**src/rtl/param_fifo.sv**
```systemverilog
// param_fifo: parametrised synchronous FIFO with standard/FWFT read modes,
// occupancy count, almost flags, synchronous flush and sticky error flags.
module param_fifo #(
  parameter int DATA_WIDTH = 8,
  parameter int DEPTH      = 8,
  parameter int FWFT       = 0,
  parameter int AF_THRESH  = DEPTH - 1,
  parameter int AE_THRESH  = 1,
  localparam int CW        = $clog2(DEPTH + 1)
) (
  input  logic                  clk,
  input  logic                  rst_n,
  input  logic                  clr,
  input  logic                  wren,
  input  logic [DATA_WIDTH-1:0] i_data,
  input  logic                  rden,
  output logic [DATA_WIDTH-1:0] o_data,
  output logic                  full,
  output logic                  empty,
  output logic                  almost_full,
  output logic                  almost_empty,
  output logic [CW-1:0]         count,
  output logic                  overflow,
  output logic                  underflow
);
  localparam int PW = $clog2(DEPTH);

  if (DEPTH < 2 || AF_THRESH > DEPTH || AE_THRESH >= DEPTH) begin : g_bad_params
    $error("param_fifo: illegal DEPTH or threshold parameters");
  end

  logic [DATA_WIDTH-1:0] mem_q [DEPTH];
  logic [PW-1:0]         wr_ptr_q, wr_ptr_d, rd_ptr_q, rd_ptr_d;
  logic [CW-1:0]         count_q, count_d;
  logic [DATA_WIDTH-1:0] rdata_q, rdata_d;
  logic                  overflow_q, overflow_d, underflow_q, underflow_d;
  logic                  do_wr, do_rd;

  assign full         = count_q == CW'(DEPTH);
  assign empty        = count_q == '0;
  assign almost_full  = count_q >= CW'(AF_THRESH);
  assign almost_empty = count_q <= CW'(AE_THRESH);
  assign count        = count_q;
  assign overflow     = overflow_q;
  assign underflow    = underflow_q;
  assign o_data       = (FWFT != 0) ? (empty ? '0 : mem_q[rd_ptr_q]) : rdata_q;

  // clr masks both requests so they neither move state nor raise sticky flags
  always_comb begin
    do_wr       = wren && !full && !clr;
    do_rd       = rden && !empty && !clr;
    wr_ptr_d    = clr ? '0 : !do_wr ? wr_ptr_q : (wr_ptr_q == PW'(DEPTH - 1)) ? '0 : wr_ptr_q + PW'(1);
    rd_ptr_d    = clr ? '0 : !do_rd ? rd_ptr_q : (rd_ptr_q == PW'(DEPTH - 1)) ? '0 : rd_ptr_q + PW'(1);
    count_d     = clr ? '0 : count_q + CW'(do_wr) - CW'(do_rd);
    rdata_d     = do_rd ? mem_q[rd_ptr_q] : rdata_q;
    overflow_d  = !clr && (overflow_q || (wren && full));
    underflow_d = !clr && (underflow_q || (rden && empty));
  end

  always_ff @(posedge clk or negedge rst_n) begin
    if (!rst_n) begin
      wr_ptr_q    <= '0;
      rd_ptr_q    <= '0;
      count_q     <= '0;
      rdata_q     <= '0;
      overflow_q  <= 1'b0;
      underflow_q <= 1'b0;
    end else begin
      wr_ptr_q    <= wr_ptr_d;
      rd_ptr_q    <= rd_ptr_d;
      count_q     <= count_d;
      rdata_q     <= rdata_d;
      overflow_q  <= overflow_d;
      underflow_q <= underflow_d;
    end
  end

  always_ff @(posedge clk) begin
    if (do_wr) mem_q[wr_ptr_q] <= i_data;
  end
endmodule

```
**config.mk**
```make
export PLATFORM = asap7
export DESIGN_NAME = param_fifo
export DESIGN_NICKNAME = d
export VERILOG_FILES = /design/src/rtl/param_fifo.sv
export SDC_FILE = /design/constraint.sdc
export NUM_CORES = 1
export LEC_CHECK = 0
export ABC_AREA = 1
export BUFFER_PORTS_ARGS = -buffer_cell BUFx3_ASAP7_75t_R
export CAP_MARGIN = 20
export CELL_PAD_IN_SITES_DETAIL_PLACEMENT = 1
export CELL_PAD_IN_SITES_GLOBAL_PLACEMENT = 1
export CORE_MARGIN = 0.5
export CORE_UTILIZATION = 48
export CORNER = WC
export CTS_BUF_LIST = BUFx16f_ASAP7_75t_R
export DETAILED_ROUTE_END_ITERATION = 8
export GPL_ROUTABILITY_DRIVEN = 0
export HOLD_SLACK_MARGIN = 12.0
export MAX_ROUTING_LAYER = M5
export PLACE_DENSITY_LB_ADDON = 0.1
export SLEW_MARGIN = 20
export SYNTH_ARGS = -nofsm -noshare
export SYNTH_HDL_FRONTEND = slang
export SYNTH_SLANG_ARGS = --single-unit
export TNS_END_PERCENT = 5
```
**constraint.sdc**
```tcl
# times in ps, capacitances in fF
create_clock -name clk -period 660 [get_ports clk]
set_clock_uncertainty 15 [all_clocks]
set_input_delay 132 -clock clk [delete_from_list [all_inputs] [get_ports clk]]
set_output_delay 132 -clock clk [all_outputs]
set_load 0.5 [all_outputs]
```
; Word-level counts from Yosys, hierarchy flattened
; Memories as Yosys holds them, arrays and structs flattened. A register that Yosys moved wholly into a read port is not among the register bits.
; Cells that the tools add are included.
; Widths: inputs -> output; s select.
[classes]
n_addsub = 4
order_cmp = 2
n_eq_ne = 3
n_mux = 9
n_reduce_logical = 17
[op_table]
columns = operator, count
row1 = $mux 3, 6
row2 = $logic_and 1x1->1, 8
row3 = $add 3x1->3 const B, 2
row4 = $eq 3x3->1 const B, 2
row5 = $add 4x1->4, 1
row6 = $eq 4x4->1 const B, 1
row7 = $ge 4x3->1 const B, 1
row8 = $le 4x1->1 const B, 1
row9 = $logic_not 1->1, 4
row10 = $logic_not 4->1, 1
row11 = $mux 4, 1
row12 = $reduce_bool 2->1, 2
row13 = $sub 4x1->4, 1
row14 = $logic_or 1x1->1, 2
row15 = $mux 1, 2
[word_totals]
regBits = 12
ram_bits = 64
in_bits = 13
wordCells = 41
mem_count = 1
[memory_table]
columns = name, depth, word_bits, rd, rd_clocked_by_memory_dff, write_ports, line
row1 = mem_q, 8, 8, 1, 1, 1, 32  ; logic [DATA_WIDTH-1:0] mem_q [DEPTH];

; Longest topological paths before layout
; Gate-level depths: netlist of the first run.
[logic_depth]
ltp_word = 7
depth_mapped = 10
ltp_nobuf = 10

; Worst setup path before layout of the first run
; Ideal clock, no wire load.
[synth_timing]
kind = in2reg
start = input clr
end = register count_q[2], in the netlist count[2]
setup_ps = 34.5
arrival_time_ps = 482.7
required_time_ps = 610.5
slack_ps = 127.8
cell_stages = 10
n_path_buf = 0
cell_sequence = INVx1 > NAND2x1 > AOI21x1 > NOR2x1 > OA21x2 > INVx1 > FAx1 > NAND2x1 > AND2x2 > OA21x2
[synth_via]
elab_chain_len = 5
word_cells_on_any_way = 6
classes_between = add/sub: 2 / mux: 1 / reduce/logical: 3
[synth_lines]
columns = item, line
row1 = start: declaration, 13  ; input logic clr,
row2 = $logic_not 1->1, "50, 51"
row3 = $logic_and 1x1->1, 50  ; do_wr = wren && !full && !clr;
row4 = $add 4x1->4, 54  ; count_d = clr ? '0 : count_q + CW'(do_wr) - CW'(do_rd);
row5 = $sub 4x1->4, 54
row6 = $mux 4 (*), 54
row7 = named net count_d[2], 34  ; logic [CW-1:0] count_q, count_d;
row8 = end signal: assignment, 71  ; count_q <= count_d;
row9 = end: declaration, 34
; Mark *: on every way through the listed nets, which the timed path passes. The rest lies on a longest branch.
; A chain may end at the register's enable or synchronous reset.

; Final worst setup path of the first run
[layout_timing]
start = register count_q[1], in the netlist count[1]
end = register count_q[2], in the netlist count[2]
[layout_via]
elab_chain_len = 7
word_cells_on_any_way = 11
classes_between = add/sub: 2 / eq/ne: 1 / mux: 1 / reduce/logical: 7
[layout_lines]
columns = item, line
row1 = $eq 4x4->1, 39  ; assign full = count_q == CW'(DEPTH);
row2 = $logic_not 1->1, 50
row3 = $logic_and 1x1->1 (2 in a row), 50
row4 = $add 4x1->4, 54
row5 = $sub 4x1->4 (*), 54
row6 = $mux 4 (*), 54
row7 = named net count_d[2], 34
; Marked as above.

==> results of run 1 <==
cell families after synthesis:
| logic type | after synthesis | share of synthesized area [%] |
|---|---|---|
| xor gates and xnor gates | 3 | 0.829 |
| AOI/OAI and AO/OA | 159 | 26.5 |
| adders and majority gates | 1 | 0.352 |
| DFF | 84 | 45.2 |
| buffers and inverters | 57 | 6.63 |
| and+or+nand+nor | 129 | 20.4 |
| other | 1 | 0.0754 |
layer usage:
layer	global-route usage, %	share of wire, %	up-vias
M1	-	-	1486
M2	22.2	43	2082
M3	19.6	50	117
M4	2.53	5.3	26
M5	3.23	2.1	0
M6	-	0	0
M7	-	0	-
report_power, final:
part | internal, mW | total, mW | switching [mW]
combinational | 0.101 | 0.186 | 0.0839
clock | 0.0838 | 0.133 | 0.0492
sequential | 0.169 | 0.189 | 0.0203
flip-flops by register name (all words and copies together), names as in the netlist:
| register | count |
|---|---|
| count | 4 |
| wr_ptr_q | 3 |
| underflow | 1 |
| mem_q | 64 |
| overflow | 1 |
| o_data | 8 |
| rd_ptr_q | 3 |
cells in the mapped netlist (5+ instances only):
master and n:
AND2x2 8, AND3x1 10, AO21x1 85, AO21x2 14, BUFx2 18, DFFASRHQNx1 20
DFFHQNx1 64, INVx1 26, NAND2x1 57, NOR2x1 40, NOR2x2 5, OA21x2 36
OAI21x1 19, OR3x1 5
critical path: cells and delay by family (launching register included):
kind	cells	cell delay (ps)
AOI/OAI and AO/OA	3	140
buffers and inverters	1	20
and+or+nand+nor	4	184
DFF	1	120
adders and majority gates	1	35
cell type report:
type | instances | area, µm²
clock buffer | 10 | 3.21
clock inverter | 6 | 0.423
fill | 830 | 52.1
inverter | 29 | 1.39
multi-input combinational | 292 | 27.9
sequential | 84 | 26.2
tap | 80 | 2.33
tie | 20 | 0.875
timing repair buffer | 37 | 3.37
worst min-delay path by stage:
stage,depth (start not counted),end,slack [ps],from
5_1_grt,1,wr_ptr_q[1]$_DFFE_PN0P_,60,rst_n
3_3_place_gp,2,mem_q[6][4]$_DFFE_PP_,82,mem_q[6][4]$_DFFE_PP_
3_5_place_dp,2,mem_q[2][3]$_DFFE_PP_,82,mem_q[2][3]$_DFFE_PP_
2_1_floorplan,2,mem_q[0][0]$_DFFE_PP_,80,mem_q[0][0]$_DFFE_PP_
6_report,1,wr_ptr_q[0]$_DFFE_PN0P_,58,rst_n
4_1_cts,1,wr_ptr_q[2]$_DFFE_PN0P_,58,rst_n
metrics by stage:
| stage | std cells | cell area [µm²] | power (mW) | hold WS [ps] |
|---|---|---|---|---|
| 5_1_grt | 558 | 65.7 | 0.525 | 60.4 |
| 3_5_place_dp | 538 | 61.6 | 0.378 | 82.0 |
| 4_1_cts | 554 | 65.2 | 0.510 | 57.6 |
| 3_3_place_gp | 538 | 61.6 | 0.376 | 82.2 |
| 6_report | 558 | 65.7 | 0.508 | 58.3 |
| 2_1_floorplan | 453 | 58.9 | 0.344 | 80.3 |
==> run summary, run 1 <==
outcome -> finished clean
worst setup path endpoint -> count[2]$_DFF_PN0_
drt pass-1 iters -> 3
CP Launch Point -> count[1]$_DFF_PN0_
Hold Buf Count CTS -> 0
setup slack, reg-to-reg -> 114 ps
top cells by area, synth -> DFFHQNx1 32%, DFFASRHQNx1 13%, AO21x1 13%, NAND2x1 8.6%, OA21x2 6.3%
register area share after synthesis -> 45.2%
setup ws final -> 114 ps
maxcap violations -> 0
post-synthesis cell count -> 434
crit share post-route -> 82.7%
Die Wd -> 12.0 µm
post-DP HPWL -> 706 µm
die area -> 144 µm²
minimum clock period -> 546 ps
# setup viols final -> 0
initial core utilization -> 49.3%
Max stage delay on crit path -> 120 ps
CP max stage cell -> DFFASRHQNx1
vias per std cell -> 6.65
Setup CP Type -> flip-flop to flip-flop
Ant. Diodes -> 0
largest net degree at the start of global routing -> 35
core area -> 118 µm²
TNS Setup -> 0 ps
M3 WL -> 544 µm
Vert. Die Dim -> 12.0 µm
final hold violations -> 0
Layout area overhead -> 13.3%
Pleak -> 754 nW
total global routing overflow -> 0
crit path cell chain -> NAND2x1 -> OAI21x1 -> AND2x2 -> OA21x2 -> INVx1 -> FAx1 -> NAND2x1 -> AND2x2 -> OA21x2
first-pass GRT wire length -> 1790 µm
Yosys top cell area share -> 32.2%
TritonCTS clock tree -> done
worst vdd ir -> 0.00386 V
RSZ-0062 raised after global routing -> no
fin nets -> 487
postcts setup bufs -> 0
CP Capture Type -> flip-flop
Post-synth ARST share -> 23.8%
Ports -> 31
Via Count -> 3,711
most frequent cells in the layout -> 85 x AO21x1, 64 x DFFHQNx1, 57 x NAND2x1
Worst Path Arrival -> 567 ps
Layout Utilization -> 55.8%
cell area after synthesis -> 58.0 µm²
Worst EP required -> 681 ps
CTS Root Buffer Type -> BUFx16f
Yosys top cell by area -> DFFHQNx1
H-tree depth -> 3
share of cells above drive strength 1 -> 25.7%
final WL -> 1100 µm
All-Layer GR Usage -> 12.6%
Avg Cell Area, Syn -> 0.134 µm²
ANT nets after route -> 0
crit path launch type -> flip-flop
CTS Buf Count -> 9
Post-Place Setup Slack -> 95.2 ps
Clock transition at path regs -> 16 ps
Synth cell types -> 29
R2R depth -> 9
Initial DRC Count -> 64
worst slew pin tran -> 237 ps
synth warn -> 1
Hold/Removal Path Class -> input pin to async pin
vias in the first global route -> 3,688
final count of pins violating max slew -> 0
DRC viols -> 0
# resized after CTS -> 0
power density over the cells -> 7720 nW/µm²
commonest non-fill, non-tap cell in the layout -> AO21x1
FF-to-FF Start -> count[1]$_DFF_PN0_
Yosys reg bits -> 84
Core Rows -> 40
CTS sink count -> 84
prevailing post-synth register cell -> DFFHQNx1
r2r endpoint -> count[2]$_DFF_PN0_
drt wl/cell -> 1.97 µm
Max clock buf depth -> 2
Clock Latency Late Sink -> 65 ps
wl on M2 -> 471 µm
critical path peak fanout -> 10
WL M4 -> 58 µm
Slew HR -> 26.1%
fmax -> 1830 MHz
port bufs -> 30
Note: power is estimated with default switching activity, not from simulation.
==> run 2, diff against run 1 <==
Clock period 660 ps to 560 ps, I/O delays scaled along.
==> run 2 against run 1 <==
Effect of this change:
- total power up 20%
- combinational power increased by 20%
- final area is 0.53% higher
- largest cell class unchanged
==> run summary, run 2 (synthesis results as in run 1) <==
Worst EP required -> 587 ps (-93 ps)
All-Layer GR Usage -> 12.6% (-0.049 points)
Ports -> 31 (unchanged)
final hold violations -> 0 (unchanged)
most frequent cells in the layout -> 85 x AO21x1, 64 x DFFHQNx1, 57 x NAND2x1
final count of pins violating max slew -> 0 (unchanged)
CP Capture Type -> flip-flop
fmax -> 1980 MHz (+8.2%)
Hold Buf Count CTS -> 0 (unchanged)
DRC viols -> 0 (unchanged)
largest net degree at the start of global routing -> 35 (unchanged)
Worst Path Arrival -> 532 ps (-35 ps)
worst vdd ir -> 0.00416 V (+7.7%)
final WL -> 1090 µm (-1.1%)
H-tree depth -> 3 (unchanged)
fin nets -> 492 (+1.0%)
Slew HR -> 30.8% (+4.7 points)
TNS Setup -> 0 ps (unchanged)
share of cells above drive strength 1 -> 26.5% (+0.77 points)
Die Wd -> 12.0 µm (unchanged)
Max clock buf depth -> 2 (unchanged)
Vert. Die Dim -> 12.0 µm (unchanged)
max reg flops -> 64 (unchanged)
Top Layer Used -> M5
Core Rows -> 40 (unchanged)
wl on M2 -> 501 µm (+6.4%)
Setup CP Type -> flip-flop to flip-flop
die area -> 144 µm² (unchanged)
vias in the first global route -> 3,733 (+1.2%)
initial core utilization -> 49.3% (unchanged)
DP Area -> 62.3 µm² (+1.1%)
final non-filler cell area -> 66.1 µm² (+0.53%)
CP Launch Point -> count[3]$_DFF_PN0_
drt wl/cell -> 1.93 µm (-2.0%)
M3 WL -> 509 µm (-6.4%)
ANT nets after route -> 0 (unchanged)
# resized after CTS -> 0 (unchanged)
Ant. Diodes -> 0 (unchanged)
CTS Root Buffer Type -> BUFx16f
postcts setup bufs -> 0 (unchanged)
# setup viols final -> 0 (unchanged)
core area -> 118 µm² (unchanged)
port bufs -> 30 (unchanged)
CTS sink count -> 84 (unchanged)
FF-to-FF Start -> count[3]$_DFF_PN0_
drt pass-1 iters -> 3 (unchanged)
FILL cells -> 805 (-3.0%)
Layout area overhead -> 13.9%
power density over the cells -> 9200 nW/µm² (+19%)
post-DP HPWL -> 750 µm (+6.2%)
vias per std cell -> 6.71 (+0.90%)
CTS Buf Count -> 9 (unchanged)
WL M4 -> 51 µm (-12%)
Initial DRC Count -> 37 (-42%)
R2R depth -> 6 (-3)
outcome -> finished clean
TritonCTS clock tree -> done
Via Count -> 3,778 (+1.8%)
Pleak -> 758 nW (+0.56%)
maxcap violations -> 0 (unchanged)
total global routing overflow -> 0 (unchanged)
Clock transition at path regs -> 16 ps (about the same)
crit path launch type -> flip-flop
first-pass GRT wire length -> 1800 µm (+0.84%)
crit share post-route -> 90.1% (+7.4 points)
Biggest register -> mem_q
Hold/Removal Path Class -> input pin to async pin
RSZ-0062 raised after global routing -> no
Clock Latency Late Sink -> 66 ps (about the same)
worst slew pin tran -> 222 ps (-15.1 ps)
critical path peak fanout -> 16 (+6)
minimum clock period -> 505 ps (-41.4 ps)
commonest non-fill, non-tap cell in the layout -> AO21x1
[run 2: worst paths after layout]
kind,slack (ps),to
worst max-delay path,55,mem_q[0][7]$_DFFE_PP_
worst min-delay path,38,wr_ptr_q[1]$_DFFE_PN0P_
worst max register to register,55,mem_q[0][7]$_DFFE_PP_
worst min register to register,83,mem_q[2][3]$_DFFE_PP_
max in group asynchronous,457,o_data[5]$_DFFE_PN0P_
min in group clk,63,wr_ptr_q[2]$_DFFE_PN0P_
[run 2: routing by layer]
| layer | up-vias | global-route usage, % |
|---|---|---|
| M1 | 1496 | - |
| M2 | 2126 | 24.5 |
| M3 | 131 | 18.3 |
| M4 | 25 | 1.71 |
| M5 | 0 | 3.09 |
| M6 | 0 | - |
| M7 | - | - |
[run 2: stage by stage]
stage	power, mW	cells	setup slack, ps	utilization, %	hold slack (ps)
floorplan	0.405	453	27.9	-	68.8
global placement	0.445	547	53.7	52.9	82.1
detailed placement	0.448	547	44.7	52.9	82.1
CTS	0.610	563	58.4	56.1	38.6
global route	0.629	563	37.6	56.1	40.2
finish	0.608	563	55.5	56.1	38.2
[run 2: final cells by class]
cell class	instances	area [µm²]	share of cell area (%)
inverters	29	1.39	2.10
clock inverters	5	0.277	0.419
tie cells	20	0.875	1.32
repair buffers	42	3.54	5.36
clock buffers	11	3.53	5.34
flip-flops and latches	84	26.2	39.7
multi-input cells	292	27.9	42.2
well taps	80	2.33	3.53
[run 2: where the power goes]
group | internal, mW | switching [mW] | total, mW
registers | 0.199 | 0.0227 | 0.222
clock network | 0.107 | 0.0567 | 0.163
logic | 0.121 | 0.101 | 0.223
[run 2: worst max-delay path: stages (launching register included)]
cell	delay [ps]
DFFASRHQNx1	121
INVx4	27
NAND2x2	19
OAI21x1	45
BUFx2	63
OR3x1	117
OA21x2	68
==> run 3, diff against run 2 <==
Settings changed: ABC_AREA 1 to default, CORE_UTILIZATION 48 to 45.
==> run 3 against run 2 <==
Effect of this change:
- flip-flop and latch count is the same
- total power shrank 23%
- clock power shrank 10%
- largest cell class unchanged
- non-clock buffer count grew 1
- critical endpoint is now count[2]$_DFF_PN0_
- maximum frequency shrank 8.3%
- critical path type unchanged
- final area grew 0.53%
- combinational power shrank 42%
- final cell count grew 2.1%
- sequential share of layout area shrank 0.21 points
==> run summary, run 3 <==
wl on M2 -> 503 µm (+0.40%)
most frequent cell after synthesis -> NAND2x1
outcome -> finished clean
Max clock buf depth -> 2 (unchanged)
Worst Path Arrival -> 570 ps (+38 ps)
All-Layer GR Usage -> 12.4% (-0.14 points)
final WL -> 1110 µm (+2.1%)
share of cells above drive strength 1 -> 39.7% (+13 points)
most frequent cells in the layout -> 99 x NAND2x1, 67 x OA21x2, 64 x DFFHQNx1
prevailing post-synth register cell -> DFFHQNx1
WL M4 -> 38 µm (-25%)
DRC viols -> 0 (unchanged)
port bufs -> 30 (unchanged)
largest net degree at the start of global routing -> 34 (-2.9%)
post-synthesis cell count -> 445 (+2.5%)
crit share post-route -> 98.2% (+8.1 points)
H-tree depth -> 3 (unchanged)
Clock transition at path regs -> 15 ps (about the same)
TritonCTS clock tree -> done
register area share after synthesis -> 44.1% (-1.2 points)
final count of pins violating max slew -> 0 (unchanged)
worst slew pin tran -> 224 ps (+2.09 ps)
TNS Setup -> 0 ps (unchanged)
synth warn -> 1 (unchanged)
Setup CP Type -> flip-flop to flip-flop
drt wl/cell -> 1.93 µm (about the same)
r2r endpoint -> count[2]$_DFF_PN0_
worst vdd ir -> 0.00218 V (-48%)
ANT nets after route -> 0 (unchanged)
multi-input logic area -> 27.5 µm² (-1.6%)
total global routing overflow -> 0 (unchanged)
Via Count -> 3,752 (-0.69%)
minimum clock period -> 550 ps (+45.6 ps)
Slew HR -> 30.1% (-0.65 points)
Die Wd -> 12.5 µm (+4.2%)
Vert. Die Dim -> 12.5 µm (+4.2%)
commonest non-fill, non-tap cell in the layout -> NAND2x1
GR Util M2 -> 22.6% (-2.0 points)
Post-synth ARST share -> 23.8% (unchanged)
Reg area -> 26.2 µm² (unchanged)
max reg flops -> 64 (unchanged)
vias per std cell -> 6.53 (-2.8%)
grt M4 use -> 2.14% (+0.43 points)
power density over the cells -> 7020 nW/µm² (-24%)
initial core utilization -> 45.9% (-3.4 points)
die area -> 156 µm² (+8.6%)
Biggest register -> mem_q
drt pass-1 iters -> 2 (-1)
fin nets -> 500 (+1.6%)
crit path launch type -> flip-flop
Initial DRC Count -> 33 (-11%)
fmax -> 1820 MHz (-8.3%)
CTS sink count -> 84 (unchanged)
M3 WL -> 536 µm (+5.3%)
maxcap violations -> 0 (unchanged)
FF-to-FF Start -> count[3]$_DFF_PN0_
post-DP HPWL -> 741 µm (-1.2%)
FILL cells -> 886 (+10%)
CTS Buf Count -> 9 (unchanged)
core area -> 130 µm² (+10%)
Hold WS -> 38.4 ps (+0.213 ps)
Pleak -> 776 nW (+2.3%)
CP Capture Type -> flip-flop
top cells by area, synth -> DFFHQNx1 31%, NAND2x1 15%, DFFASRHQNx1 13%, OA21x2 11%, OA211x2 6.3%
# setup viols final -> 0 (unchanged)
vias in the first global route -> 3,559 (-4.7%)
Yosys reg bits -> 84 (unchanged)
Layout Utilization -> 51.2% (-4.9 points)
synth cell count leaders -> 99 x NAND2x1, 67 x OA21x2, 64 x DFFHQNx1
# resized after CTS -> 0 (unchanged)
Core Rows -> 42 (+5.0%)
Synth cell types -> 30 (+3.4%)
Ports -> 31 (unchanged)
Ant. Diodes -> 0 (unchanged)
setup slack, reg-to-reg -> 10 ps (-46 ps)
final hold violations -> 0 (unchanged)
CTS Root Buffer Type -> BUFx16f
M3 usage in global routing -> 18.8% (+0.52 points)
critical path peak fanout -> 4 (-12)
first-pass GRT wire length -> 1790 µm (-0.94%)
R2R depth -> 10 (+4)
Avg Cell Area, Syn -> 0.134 µm² (about the same)
Yosys top cell by area -> DFFHQNx1
Worst EP required -> 580 ps (-8 ps)
cell area after synthesis -> 59.6 µm² (+2.6%)
Yosys top cell area share -> 31.3% (-0.82 points)
Layout area overhead -> 11.6%
Clock Latency Late Sink -> 68 ps (+2 ps)
busiest metal layer after global routing -> M2
Hold/Removal Path Class -> input pin to async pin
## run 3: worst max-delay path by stage
stage	startpoint	endpoint	slack [ps]	cells after the start
2_1_floorplan	count[3]$_DFF_PN0_	count[2]$_DFF_PN0_	-12	11
3_3_place_gp	count[3]$_DFF_PN0_	count[2]$_DFF_PN0_	14	9
4_1_cts	count[3]$_DFF_PN0_	count[2]$_DFF_PN0_	4	9
3_5_place_dp	count[3]$_DFF_PN0_	count[2]$_DFF_PN0_	5	9
5_1_grt	count[3]$_DFF_PN0_	count[2]$_DFF_PN0_	-3	10
6_report	count[3]$_DFF_PN0_	count[2]$_DFF_PN0_	10	10
## run 3: through the flow
stage	area [µm²]	setup WS (ps)	std cells	total power, mW
global route	66.4	-2.69	575	0.483
floorplan	60.8	-12.0	464	0.297
finish	66.4	9.89	575	0.467
global placement	62.8	14.0	555	0.322
detailed placement	62.8	4.98	555	0.323
CTS	66.1	3.55	571	0.468
## run 3: area by class of cell
type,count,area share [%]
clock inverter,7,0.680
inverter,55,3.73
tie,20,1.32
timing repair buffer,43,5.40
sequential,84,39.5
multi-input combinational,273,41.3
clock buffer,9,4.34
tap,84,3.69
## run 3: metal layers
layer	share of wire, %	vias up
M1	-	1515
M2	45	2116
M3	48	94
M4	3.4	27
M5	2.7	0
M6	0	0
M7	0	-
## run 3: timing repair
action	4_1_cts	5_1_grt
hold buffers	0	0
setup buffers	0	4
endpoints found under the setup margin	0	1
## run 3: logic make-up after synthesis
group                      after synthesis  synth area share, %
xor gates and xnor gates                 5                 1.35
AOI/OAI and AO/OA                      114                 20.1
DFF                                     84                 44.1
other                                    1               0.0734
adders and majority gates                1                0.343
buffers and inverters                   87                 10.3
and+or+nand+nor                        153                 23.7
## run 3: report_power, final
group,switching [mW],total (mW),internal [mW]
Combinational,0.0513,0.129,0.0776
Clock,0.0567,0.146,0.0893
Sequential,0.0170,0.191,0.174
Total,0.125,0.467,0.341
## run 3: critical path: stages, from the launching register on
cell and delay (ps):
DFFASRHQNx1 92, BUFx3 44, INVx4 14, AND4x2 66, OA21x2 53, NOR2x2 21
OR2x2 41, FAx1 39, XNOR2x2 64, XNOR2x2 42, AND2x2 28
